<file path="config.mk">
export PLATFORM = ihp-sg13g2
export DESIGN_NAME = score_segment_driver
export DESIGN_NICKNAME = d
export VERILOG_FILES = /design/src/rtl/score_segment_driver.sv
export SDC_FILE = /design/constraint.sdc
export NUM_CORES = 1
export LEC_CHECK = 0
export ABC_AREA = 1
export BUFFER_PORTS_ARGS = -buffer_cell sg13g2_buf_4
export CAP_MARGIN = 40
export CORE_MARGIN = 30
export CORE_UTILIZATION = 40
export CTS_CLUSTER_DIAMETER = 60
export CTS_CLUSTER_SIZE = 7
export DETAILED_ROUTE_END_ITERATION = 12
export GPL_TIMING_DRIVEN = 0
export PLACE_DENSITY_LB_ADDON = 0.25
export SETUP_SLACK_MARGIN = 0.15
export SYNTH_ARGS = -nofsm -noshare
export SYNTH_HDL_FRONTEND = slang
export SYNTH_SLANG_ARGS = --single-unit
</file>
<file path="constraint.sdc">
create_clock -name clk -period 1 [get_ports clk]
set_input_delay 0.25 -clock clk [delete_from_list [all_inputs] [get_ports clk]]
set_output_delay 0.25 -clock clk [all_outputs]
set_load 0.03 [all_outputs]
</file>
<file path="src/rtl/score_segment_driver.sv">
// Pong-style score keeper: two decimal scores, PLAY/HOLD/OVER serve control,
// and frame-synchronous seven-segment outputs for the two score digits.
module score_segment_driver #(
  parameter int unsigned WIN_SCORE   = 7,
  parameter int unsigned HOLD_FRAMES = 60
) (
  input  logic       clk,
  input  logic       rst_n,
  input  logic       new_frame,
  input  logic       point_l,
  input  logic       point_r,
  input  logic       game_reset,
  output logic [6:0] seg_l,
  output logic [6:0] seg_r,
  output logic       serve_en,
  output logic       game_over,
  output logic [1:0] winner
);

  localparam int unsigned SCORE_W = 4;
  localparam int unsigned CNT_W   = 8;
  localparam int unsigned SEG_W   = 7;

  typedef enum logic [1:0] {
    ST_PLAY = 2'd0,
    ST_HOLD = 2'd1,
    ST_OVER = 2'd2
  } state_e;

  state_e             state_q, state_d;
  logic [SCORE_W-1:0] score_l_q, score_l_d;
  logic [SCORE_W-1:0] score_r_q, score_r_d;
  logic [CNT_W-1:0]   cnt_q, cnt_d;
  logic [SEG_W-1:0]   seg_l_q, seg_l_d;
  logic [SEG_W-1:0]   seg_r_q, seg_r_d;
  logic               serve_en_q, serve_en_d;
  logic               game_over_q, game_over_d;
  logic [1:0]         winner_q, winner_d;
  logic [SCORE_W-1:0] score_l_inc, score_r_inc;
  logic [CNT_W-1:0]   cnt_inc;

  // Digit decoder; out-of-range values blank the digit.
  function automatic logic [SEG_W-1:0] seg_decode(input logic [SCORE_W-1:0] v);
    case (v)
      4'd0:    seg_decode = 7'h3F;
      4'd1:    seg_decode = 7'h06;
      4'd2:    seg_decode = 7'h5B;
      4'd3:    seg_decode = 7'h4F;
      4'd4:    seg_decode = 7'h66;
      4'd5:    seg_decode = 7'h6D;
      4'd6:    seg_decode = 7'h7D;
      4'd7:    seg_decode = 7'h07;
      4'd8:    seg_decode = 7'h7F;
      4'd9:    seg_decode = 7'h6F;
      default: seg_decode = 7'h00;
    endcase
  endfunction

  always_comb begin
    state_d     = state_q;
    score_l_d   = score_l_q;
    score_r_d   = score_r_q;
    cnt_d       = cnt_q;
    seg_l_d     = seg_l_q;
    seg_r_d     = seg_r_q;
    winner_d    = winner_q;
    score_l_inc = score_l_q + SCORE_W'(1);
    score_r_inc = score_r_q + SCORE_W'(1);
    cnt_inc     = cnt_q + CNT_W'(1);

    // Display samples the pre-edge scores so a point never tears a frame.
    if (new_frame) begin
      seg_l_d = seg_decode(score_l_q);
      seg_r_d = seg_decode(score_r_q);
    end

    if (game_reset) begin
      state_d   = ST_PLAY;
      score_l_d = '0;
      score_r_d = '0;
      cnt_d     = '0;
      winner_d  = 2'b00;
    end else begin
      case (state_q)
        ST_PLAY: begin
          if (point_l && !point_r) begin
            score_l_d = score_l_inc;
            cnt_d     = '0;
            if (score_l_inc == SCORE_W'(WIN_SCORE)) begin
              state_d  = ST_OVER;
              winner_d = 2'b01;
            end else begin
              state_d = ST_HOLD;
            end
          end else if (point_r && !point_l) begin
            score_r_d = score_r_inc;
            cnt_d     = '0;
            if (score_r_inc == SCORE_W'(WIN_SCORE)) begin
              state_d  = ST_OVER;
              winner_d = 2'b10;
            end else begin
              state_d = ST_HOLD;
            end
          end
        end
        ST_HOLD: begin
          if (new_frame) begin
            cnt_d = cnt_inc;
            if (cnt_inc == CNT_W'(HOLD_FRAMES)) begin
              state_d = ST_PLAY;
            end
          end
        end
        ST_OVER: begin
          state_d = ST_OVER;
        end
        default: begin
          state_d = ST_PLAY;
        end
      endcase
    end

    serve_en_d  = (state_d == ST_PLAY);
    game_over_d = (state_d == ST_OVER);
  end

  always_ff @(posedge clk or negedge rst_n) begin
    if (!rst_n) begin
      state_q     <= ST_PLAY;
      score_l_q   <= '0;
      score_r_q   <= '0;
      cnt_q       <= '0;
      seg_l_q     <= 7'h3F;
      seg_r_q     <= 7'h3F;
      serve_en_q  <= 1'b1;
      game_over_q <= 1'b0;
      winner_q    <= 2'b00;
    end else begin
      state_q     <= state_d;
      score_l_q   <= score_l_d;
      score_r_q   <= score_r_d;
      cnt_q       <= cnt_d;
      seg_l_q     <= seg_l_d;
      seg_r_q     <= seg_r_d;
      serve_en_q  <= serve_en_d;
      game_over_q <= game_over_d;
      winner_q    <= winner_d;
    end
  end

  assign seg_l     = seg_l_q;
  assign seg_r     = seg_r_q;
  assign serve_en  = serve_en_q;
  assign game_over = game_over_q;
  assign winner    = winner_q;

endmodule

</file>
==> metrics.txt, run 1 <==
RSZ-0062 raised after global routing=yes; Hold Crit Class=in2reg; Leakage=between 200 and 250 nW; Synth cell types=20; Max Cap Viol=0; Initial Util=between 40% and 50%; Metal3 wire len=2.72 mm; IO buf count=23; Metal4 wire len=62 µm; clock root cell=buf_4; dpl ws=-0.290 ns; relative slew slack=90.5%; Iter 0 DRT Violations=57; top-area cell type share of the netlist area=52.2%; Syn-to-layout area delta=30.5%; Final Total Pwr=about 0.0032 W; Period minus WS final=0.945 ns; Cells after Synth=233; 1st-pass router iterations=4; CTS sink cnt=35; CP Capture Type=flop; Mapped Nets=239; VDD IR max=11500 µV; total congestion overflow=0; height of the die=~150 µm; Post-DP HPWL=approximately 4.5 mm; Startpoint Class=flop; worst hold slack=0.182 ns; WL/cell=21.3 µm; Clock transition at path regs=0.04 ns; Crit Path Class=reg2reg; Clock Tree Buf Depth=2; setup_tns=0 ns; I/O pin count=24; CTS H-Tree Depth=3; core area=7850 µm²; Finished Core Util=54.7%; worst-path fanout max=3; Via Count=1596; sequential fraction of the synthesis area=52.2%; status=completed; Arr. time, crit path=1.05 ns; Num CTS Buffers=9; die area=22700 µm²; RD Place Congestion=about 0.49; CTS Hold Buffers Added=0; max-slew violations=0; chip width=151 µm; synth warn=1; pwr dens=750 nW/µm²; fraction of layout cells with a size suffix above 1=about 32%; FF+latch count, synth=35; max-fanout violation count=0; wl on Metal2=3.62 mm; Fmax=between 1000 and 1500 MHz; worst skew pair latency=0.23 ns; antenna fix cells=0; Nets=a little over 300; final clock skew=0.00635 ns; vias in the first global route=1633; CTS tree=done; post-route ant nets=0; global-route wire length before repair=9.68 mm; fin worst setup slack=0.0553 ns; final period utilization=94.5%; # Taps=0; DR DRC count=0; Mapped Avg Cell Area=around 14 µm²; Hold Vio Cnt, Final=0; Routed WL=roughly 6.4 mm; largest net degree at the start of global routing=9; top sig layer=Metal4; cell area after synthesis=3290 µm²; Final setup viols=0; initial antenna violation count=0; row count=23; Area contributors post-synth=dfrbpq_1 52%, inv_1 8.0%, nand2_1 7.7%; overall routing resource usage=3.95%; post-synth top area cell=dfrbpq_1; worst slew pin tran=between 0.2 and 0.25 ns; required time of the critical path=about 1.1 ns; routed vias/inst=5.32
[flip-flops by register name, summed over array words and instances (netlist names)]
name       cells
game_over      1
seg_r          7
serve_en       1
state_q        1
seg_l          7
cnt_q          8
score_r_q      4
winner         2
score_l_q      4
[path summary, 6_finish.rpt]
kind,startpoint,end,slack (ns),cells past startpoint
min reg2reg,seg_l[0],seg_l[0],0.30,2
max in group asynchronous,rst_n,seg_l[0],0.29,3
min,game_reset,score_l_q[3],0.18,2
max reg2reg,cnt_q[2],cnt_q[6],0.06,6
max,cnt_q[2],cnt_q[6],0.06,6
min in group asynchronous,rst_n,seg_r[5],0.40,2
[critical path, stage by stage (launching register included)]
cell	delay, ns
dfrbpq_2	0.19
nand3_1	0.12
nor3_1	0.17
nand3_1	0.17
nand2_1	0.06
nand2_1	0.05
nor2b_1	0.06
[cells in the final DEF (no fill, tap or decap), types with 2 or more instances in the layout]
master	n
nand2b_1	2
xnor2_1	4
buf_1	26
nand2_2	9
buf_2	4
inv_2	15
inv_1	39
dfrbpq_2	11
nor2_2	13
dfrbpq_1	24
nor3_1	5
a22oi_1	6
a21oi_2	2
nor2_1	19
buf_8	13
nand3_1	14
nand2_1	26
o21ai_1	22
a21oi_1	11
nor4_1	2
buf_4	21
nor3_2	3
nor2b_2	3
[power breakdown]
group | switching, W | total, W | internal (W)
clock | 0.000336 | 0.000681 | 0.000344
combinational | 0.000261 | 0.000472 | 0.000212
sequential | 0.0000373 | 0.00206 | 0.00203
total | 0.000634 | 0.00322 | 0.00258
[stage by stage]
| step | std cells | area [µm²] |
|---|---|---|
| finish | 300 | 4290 |
| floorplan | 233 | 3290 |
| detailed placement | 264 | 3690 |
| global placement | 256 | 3630 |
| global route | 300 | 4290 |
| CTS | 286 | 3970 |
[synthesized netlist by cell type]
library cell  count
a21oi_1          13
a22oi_1           6
buf_2             2
dfrbpq_1         35
inv_1            48
inv_2             2
nand2_1          35
nand2b_1          2
nand3_1          14
nand3b_1          1
nand4_1           1
nor2_1           27
nor2_2            5
nor2b_1           2
nor2b_2           2
nor3_1            8
nor4_1            3
o21ai_1          22
xnor2_1           4
xor2_1            1
[what timing repair did]
action / 4_1_cts / 5_1_grt
setup endpoints to repair: 26 / 37
setup buffers: 8 / 14
resized for setup: 21 / 45
pin swaps: 6 / 11
[kinds of logic after synthesis]
group                     count (synthesis)  share of synthesized area [%]
and+or+nand+nor                         100                           25.0
DFF                                      35                           52.2
AOI/OAI and AO/OA                        41                           11.6
buffers and inverters                    52                           8.95
xor gates and xnor gates                  5                           2.21
[per-layer routing]
layer   track usage, %  vias up
Metal1               -      899
Metal2            9.48      680
Metal3            6.61       17
Metal4               0        0
Metal5               0        -
[layout make-up]
class | count | area, µm²
fill | 448 | 3560
buffer | 2 | 18.1
timing repair buffer | 53 | 688
sequential | 35 | 1730
clock inverter | 5 | 27.2
clock buffer | 9 | 131
inverter | 50 | 305
multi-input combinational | 146 | 1390
No activity file was read; power rests on OpenSTA's default activity.
==> run 2: changes to the inputs <==
--- a/config.mk
+++ b/config.mk
@@ -15,7 +15,7 @@
 export DETAILED_ROUTE_END_ITERATION = 12
 export GPL_TIMING_DRIVEN = 0
 export PLACE_DENSITY_LB_ADDON = 0.25
-export SETUP_SLACK_MARGIN = 0.15
+export SETUP_SLACK_MARGIN = 0.2
 export SYNTH_ARGS = -nofsm -noshare
 export SYNTH_HDL_FRONTEND = slang
 export SYNTH_SLANG_ARGS = --single-unit
==> constraint.sdc (replaced) <==
create_clock -name clk -period 0.8 [get_ports clk]
set_input_delay 0.2 -clock clk [delete_from_list [all_inputs] [get_ports clk]]
set_output_delay 0.2 -clock clk [all_outputs]
set_load 0.05 [all_outputs]
==> metrics.txt, run 2 (synthesis results as in run 1) <==
# Taps=0 (unchanged); commonest non-fill, non-tap cell in the layout=buf_1; CTS H-Tree Depth=3 (unchanged); Period minus WS final=0.936 ns (-0.00852 ns); Nets=338 (+12%); DR DRC count=0 (unchanged); Arr. time, crit path=1.06 ns (about the same); fraction of layout cells with a size suffix above 1=46.9% (+15 points); final period utilization=117% (+23 points); relative slew slack=92.7% (+2.2 points); FF+latch area=1740 µm² (+0.52%); row count=23 (unchanged); pwr dens=842 nW/µm² (+12%); I/O pin count=24 (unchanged); fin worst setup slack=-0.136 ns (-0.191 ns); clock root cell=buf_4; worst-path fanout max=3 (unchanged); Routed WL=7.31 mm (+14%); Hold Vio Cnt, Final=0 (unchanged); Most flops, register=cnt_q; dpl ws=-0.431 ns (-0.141 ns); VDD IR max=8480 µV (-26%); Clock transition at path regs=0.05 ns (about the same); worst skew pair latency=0.23 ns (about the same); commonest cells after routing, fill and taps aside=43 x buf_1, 26 x inv_1, 25 x inv_2; antenna fix cells=0 (unchanged); worst slew pin tran=0.184 ns (-0.0550 ns); max reg flops=8 (unchanged); Final Non-Filler Cells=337 (+12%); failing checks=setup timing; required time of the critical path=0.93 ns (-0.17 ns); Hold Crit Class=in2reg; RSZ-0062 raised after global routing=yes; Final Total Pwr=0.00427 W (+33%); 1st-pass router iterations=4 (unchanged); reg-to-reg slack, setup=-0.14 ns (-0.19 ns); Via Count=1816 (+14%); CP Capture Type=flop; Multi-input gate area=1500 µm² (+8.4%); chip width=151 µm (unchanged); CTS sink cnt=35 (unchanged); global-route wire length before repair=11.0 mm (+14%); routed vias/inst=5.39 (+1.3%); Iter 0 DRT Violations=108 (+89%); Startpoint Class=flop; Crit Path Class=reg2reg; placed insts=264 (unchanged); RD Place Congestion=0.489 (-0.39%); die area=22700 µm² (unchanged); Max Cap Viol=0 (unchanged); Clock Tree Buf Depth=2 (unchanged); height of the die=151 µm (unchanged); max-slew violations=0 (unchanged); status=complete, but fails checks; WL/cell=21.7 µm (+1.7%); Num CTS Buffers=9 (unchanged); CTS tree=done; total congestion overflow=0 (unchanged); Final setup viols=22 (+22); max-fanout violation count=0 (unchanged); Initial Util=41.9% (unchanged); IO buf count=23 (unchanged); Leakage=218 nW (-11%); Fmax=1070 MHz (+0.91%); final clock skew=0.00836 ns (+0.00201 ns); fill count=387 (-14%); largest net degree at the start of global routing=9 (unchanged); Post-DP HPWL=4.61 mm (+2.8%); initial antenna violation count=0 (unchanged); vias in the first global route=1795 (+9.9%); Syn-to-layout area delta=54.3%; overall routing resource usage=4.50% (+0.56 points); core area=7850 µm² (unchanged); post-route ant nets=0 (unchanged)
==> run 2: worst paths after layout <==
check,startpoint,end,cells after the start
max in group asynchronous,rst_n,seg_l[1],3
hold / removal,game_reset,score_r_q[2],2
setup reg to reg,cnt_q[2],cnt_q[6],6
hold reg to reg,cnt_q[4],cnt_q[4],2
setup / recovery,cnt_q[2],cnt_q[6],6
min in group asynchronous,rst_n,score_r_q[2],2
==> run 2: cell type report <==
| cell class | count | area share (%) |
|---|---|---|
| sequential | 35 | 34.4 |
| multi-input combinational | 146 | 29.6 |
| timing repair buffer | 88 | 23.9 |
| inverter | 50 | 6.84 |
| clock buffer | 11 | 2.86 |
| buffer | 2 | 1.79 |
| clock inverter | 5 | 0.537 |
==> run 2: routing by layer <==
layer	wire (µm)	vias to the layer above	track usage, %
Metal5	0	-	0
Metal1	-	970	-
Metal3	2800	36	6.38
Metal2	4320	810	12.2
Metal4	195	0	0.103
==> run 2: through the flow <==
step | setup TNS, ns | hold WS, ns | area (µm²) | utilization [%]
CTS | -1.06 | 0.125 | 4850 | 61.8
detailed placement | -10.93 | 0.288 | 3900 | 49.7
global route | -2.69 | 0.112 | 5070 | 64.6
global placement | -2.20 | 0.285 | 3840 | 48.9
floorplan | -0.414 | 0.259 | 3510 | -
finish | -1.47 | 0.132 | 5070 | 64.6
==> run 2: timing repair <==
item                                    CTS  global route
endpoints found under the setup margin   77            53
pin swaps                                19            22
gates resized for setup                  85            27
setup buffers                            41            16
hold buffers                              0             0
==> run 2: where the power goes <==
group          switching [W]  internal [W]
Clock               0.000444      0.000458
Combinational       0.000421      0.000364
Sequential         0.0000483       0.00253
Total               0.000913       0.00336
==> run 2: critical path: stages (launching register included) <==
cell and delay (ns):
dfrbpq_2 0.19, nand3_1 0.12, buf_1 0.11, nor4_2 0.14, nand2_1 0.11, buf_1 0.09, nor2b_1 0.07
==> run 3: changes to the inputs <==
--- a/config.mk
+++ b/config.mk
@@ -10,6 +10,7 @@
 export CAP_MARGIN = 40
 export CORE_MARGIN = 30
 export CORE_UTILIZATION = 40
+export CTS_BUF_LIST = sg13g2_buf_8 sg13g2_buf_16
 export CTS_CLUSTER_DIAMETER = 60
 export CTS_CLUSTER_SIZE = 7
 export DETAILED_ROUTE_END_ITERATION = 12
==> metrics.txt, run 3 (synthesis results as in run 1) <==
Most flops, register=cnt_q; chip width=151 µm (unchanged); Via Count=1893 (+4.2%); status=complete, but fails checks; setup_tns=-1.42 ns (+0.0535 ns); reg-to-reg slack, setup=-0.13 ns (about the same); max-slew violations=0 (unchanged); crit-path cells=nand3_1 > buf_4 > nor4_2 > nand3_1 > nand2_2 > nor2b_2; Clock power frac=28.4% (+7.3 points); crit path from=cnt_q[2]; worst skew pair latency=0.17 ns (-0.06 ns); CTS tree=done; Period minus WS final=0.929 ns (-0.00708 ns); # Taps=0 (unchanged); Fmax=1080 MHz (+0.76%); final period utilization=116% (-0.89 points); RSZ-0062 raised after global routing=yes; worst-path fanout max=3 (unchanged); Initial Util=41.9% (unchanged); IO buf count=23 (unchanged); core area=7850 µm² (unchanged); CTS sink cnt=35 (unchanged); Num CTS Buffers=9 (unchanged); Pint=0.00380 W (+13%); slowest stage delay, CP=0.19 ns (about the same); most frequent CP cell=nand3_1; FF+latch area=1750 µm² (+0.10%); Clock transition at path regs=0.03 ns (-0.02 ns); final clock skew=0.00589 ns (-0.00247 ns); worst slew pin tran=0.185 ns (+0.00101 ns); Routed WL=7.71 mm (+5.4%); Critical Path End=cnt_q[7]; cells on worst reg2reg path=6 (unchanged); worst r2r src=cnt_q[2]; fraction of layout cells with a size suffix above 1=45.9% (-1.0 points); Crit Path Class=reg2reg; Nets=352 (+4.1%); WP depth=6 (unchanged); WL/cell=22.0 µm (+1.2%); fill count=359 (-7.2%); VDD IR max=10400 µV (+22%); global-route wire length before repair=11.3 mm (+2.4%); largest net degree at the start of global routing=9 (unchanged); Syn-to-layout area delta=61.2%; vias in the first global route=1839 (+2.5%); dpl ws=-0.431 ns (unchanged); slowest CP cell=dfrbpq_2; 1st-pass router iterations=4 (unchanged); fin worst setup slack=-0.129 ns (+0.00708 ns); Post-DP HPWL=4.61 mm (unchanged); clock root cell=buf_8; combinational power share=17.6% (-0.8 points); CTS Hold Buffers Added=0 (unchanged); Leakage=210 nW (-3.6%); Psw=0.00101 W (+10%); DR DRC count=0 (unchanged); max-fanout violation count=0 (unchanged); max reg flops=8 (unchanged); Clock Tree Buf Depth=2 (unchanged); Iter 0 DRT Violations=146 (+35%); initial antenna violation count=0 (unchanged); Hold Crit Class=in2reg; switch share=21.0% (-0.39 points); I/O pin count=24 (unchanged); relative slew slack=92.6% (about the same); required time of the critical path=0.86 ns (-0.07 ns); die area=22700 µm² (unchanged); commonest cells after routing, fill and taps aside=58 x buf_1, 30 x buf_8, 29 x inv_1; Final setup viols=27 (+23%); post-route ant nets=0 (unchanged); Multi-input gate area=1530 µm² (+2.2%); CP bufs+invs=1 (-1); Hold Vio Cnt, Final=0 (unchanged); Arr. time, crit path=0.99 ns (-0.07 ns); routed vias/inst=5.39 (about the same); antenna fix cells=0 (unchanged); Startpoint Class=flop; worst r2r dst=cnt_q[7]; overall routing resource usage=4.60% (+0.099 points); Reg power frac=54.0% (-6.5 points); CP Capture Type=flop; height of the die=151 µm (unchanged); Largest delay share family, worst path=simple AND/OR/NAND/NOR gates; CTS H-Tree Depth=3 (unchanged); commonest non-fill, non-tap cell in the layout=buf_1; failing checks=setup timing; RD Place Congestion=0.489 (unchanged); Max Cap Viol=0 (unchanged); pwr dens=907 nW/µm² (+7.7%); total congestion overflow=0 (unchanged); row count=23 (unchanged)
-- run 3: changes by cell type in the layout (fill, tap and decap cells not counted), sizes merged --
cell / before / now
buf: 101 / 113
inv: 55 / 57
-- run 3: metal layers --
| metal | vias to the layer above | global-route usage (%) | wire length (µm) |
|---|---|---|---|
| Metal5 | - | 0 | 4 |
| Metal4 | 4 | 0.0822 | 312 |
| Metal3 | 59 | 6.47 | 2850 |
| Metal2 | 823 | 12.6 | 4540 |
| Metal1 | 1007 | - | - |
-- run 3: how the worst min path moves through the flow --
stage	startpoint	to	slack (ns)	cells after the start
finish	game_reset	score_r_q[0]	0.20	2
detailed placement	seg_l[6]	seg_l[6]	0.29	2
CTS	game_reset	score_r_q[0]	0.19	2
floorplan	game_reset	score_l_q[3]	0.26	1
global placement	seg_l[6]	seg_l[6]	0.28	2
global route	game_reset	score_r_q[0]	0.18	2
-- run 3: cell type report --
cell class	instances	share of cell area (%)
clock inverters	7	0.719
plain buffers	2	1.71
inverters	50	6.82
multi-input cells	146	29.0
repair buffers	102	24.8
flip-flops and latches	35	33.0
clock buffers	9	4.01
-- run 3: repair_timing --
item                       in CTS  in global routing
setup buffers                  46                 25
setup endpoints to repair      77                 53
gates resized for setup        90                 24
pin swaps                      22                 22
-- run 3: power by group through the flow --
stage	Clock [W]	Combinational (W)	Sequential, W
2_1_floorplan	0	0.000348	0.00260
3_3_place_gp	0	0.000528	0.00260
3_5_place_dp	0	0.000544	0.00260
4_1_cts	0.00138	0.000762	0.00259
5_1_grt	0.00146	0.000908	0.00260
6_report	0.00136	0.000846	0.00259
-- run 3: stage by stage --
stage	std cells	power, W	util, %	hold WS, ns	instance area [µm²]
final	351	0.00480	67.5	0.197	5300
after global routing	351	0.00497	67.5	0.181	5300
after CTS	326	0.00473	63.8	0.189	5010
after detailed placement	264	0.00314	49.7	0.288	3900
after global placement	256	0.00312	48.9	0.285	3840
after floorplan	233	0.00295	-	0.259	3510
-- run 3: worst reg2reg max path, stage by stage (launching register included) --
cell and delay [ns]:
dfrbpq_2 0.19, nand3_1 0.14, buf_4 0.12, nor4_2 0.15
nand3_1 0.14, nand2_2 0.06, nor2b_2 0.03
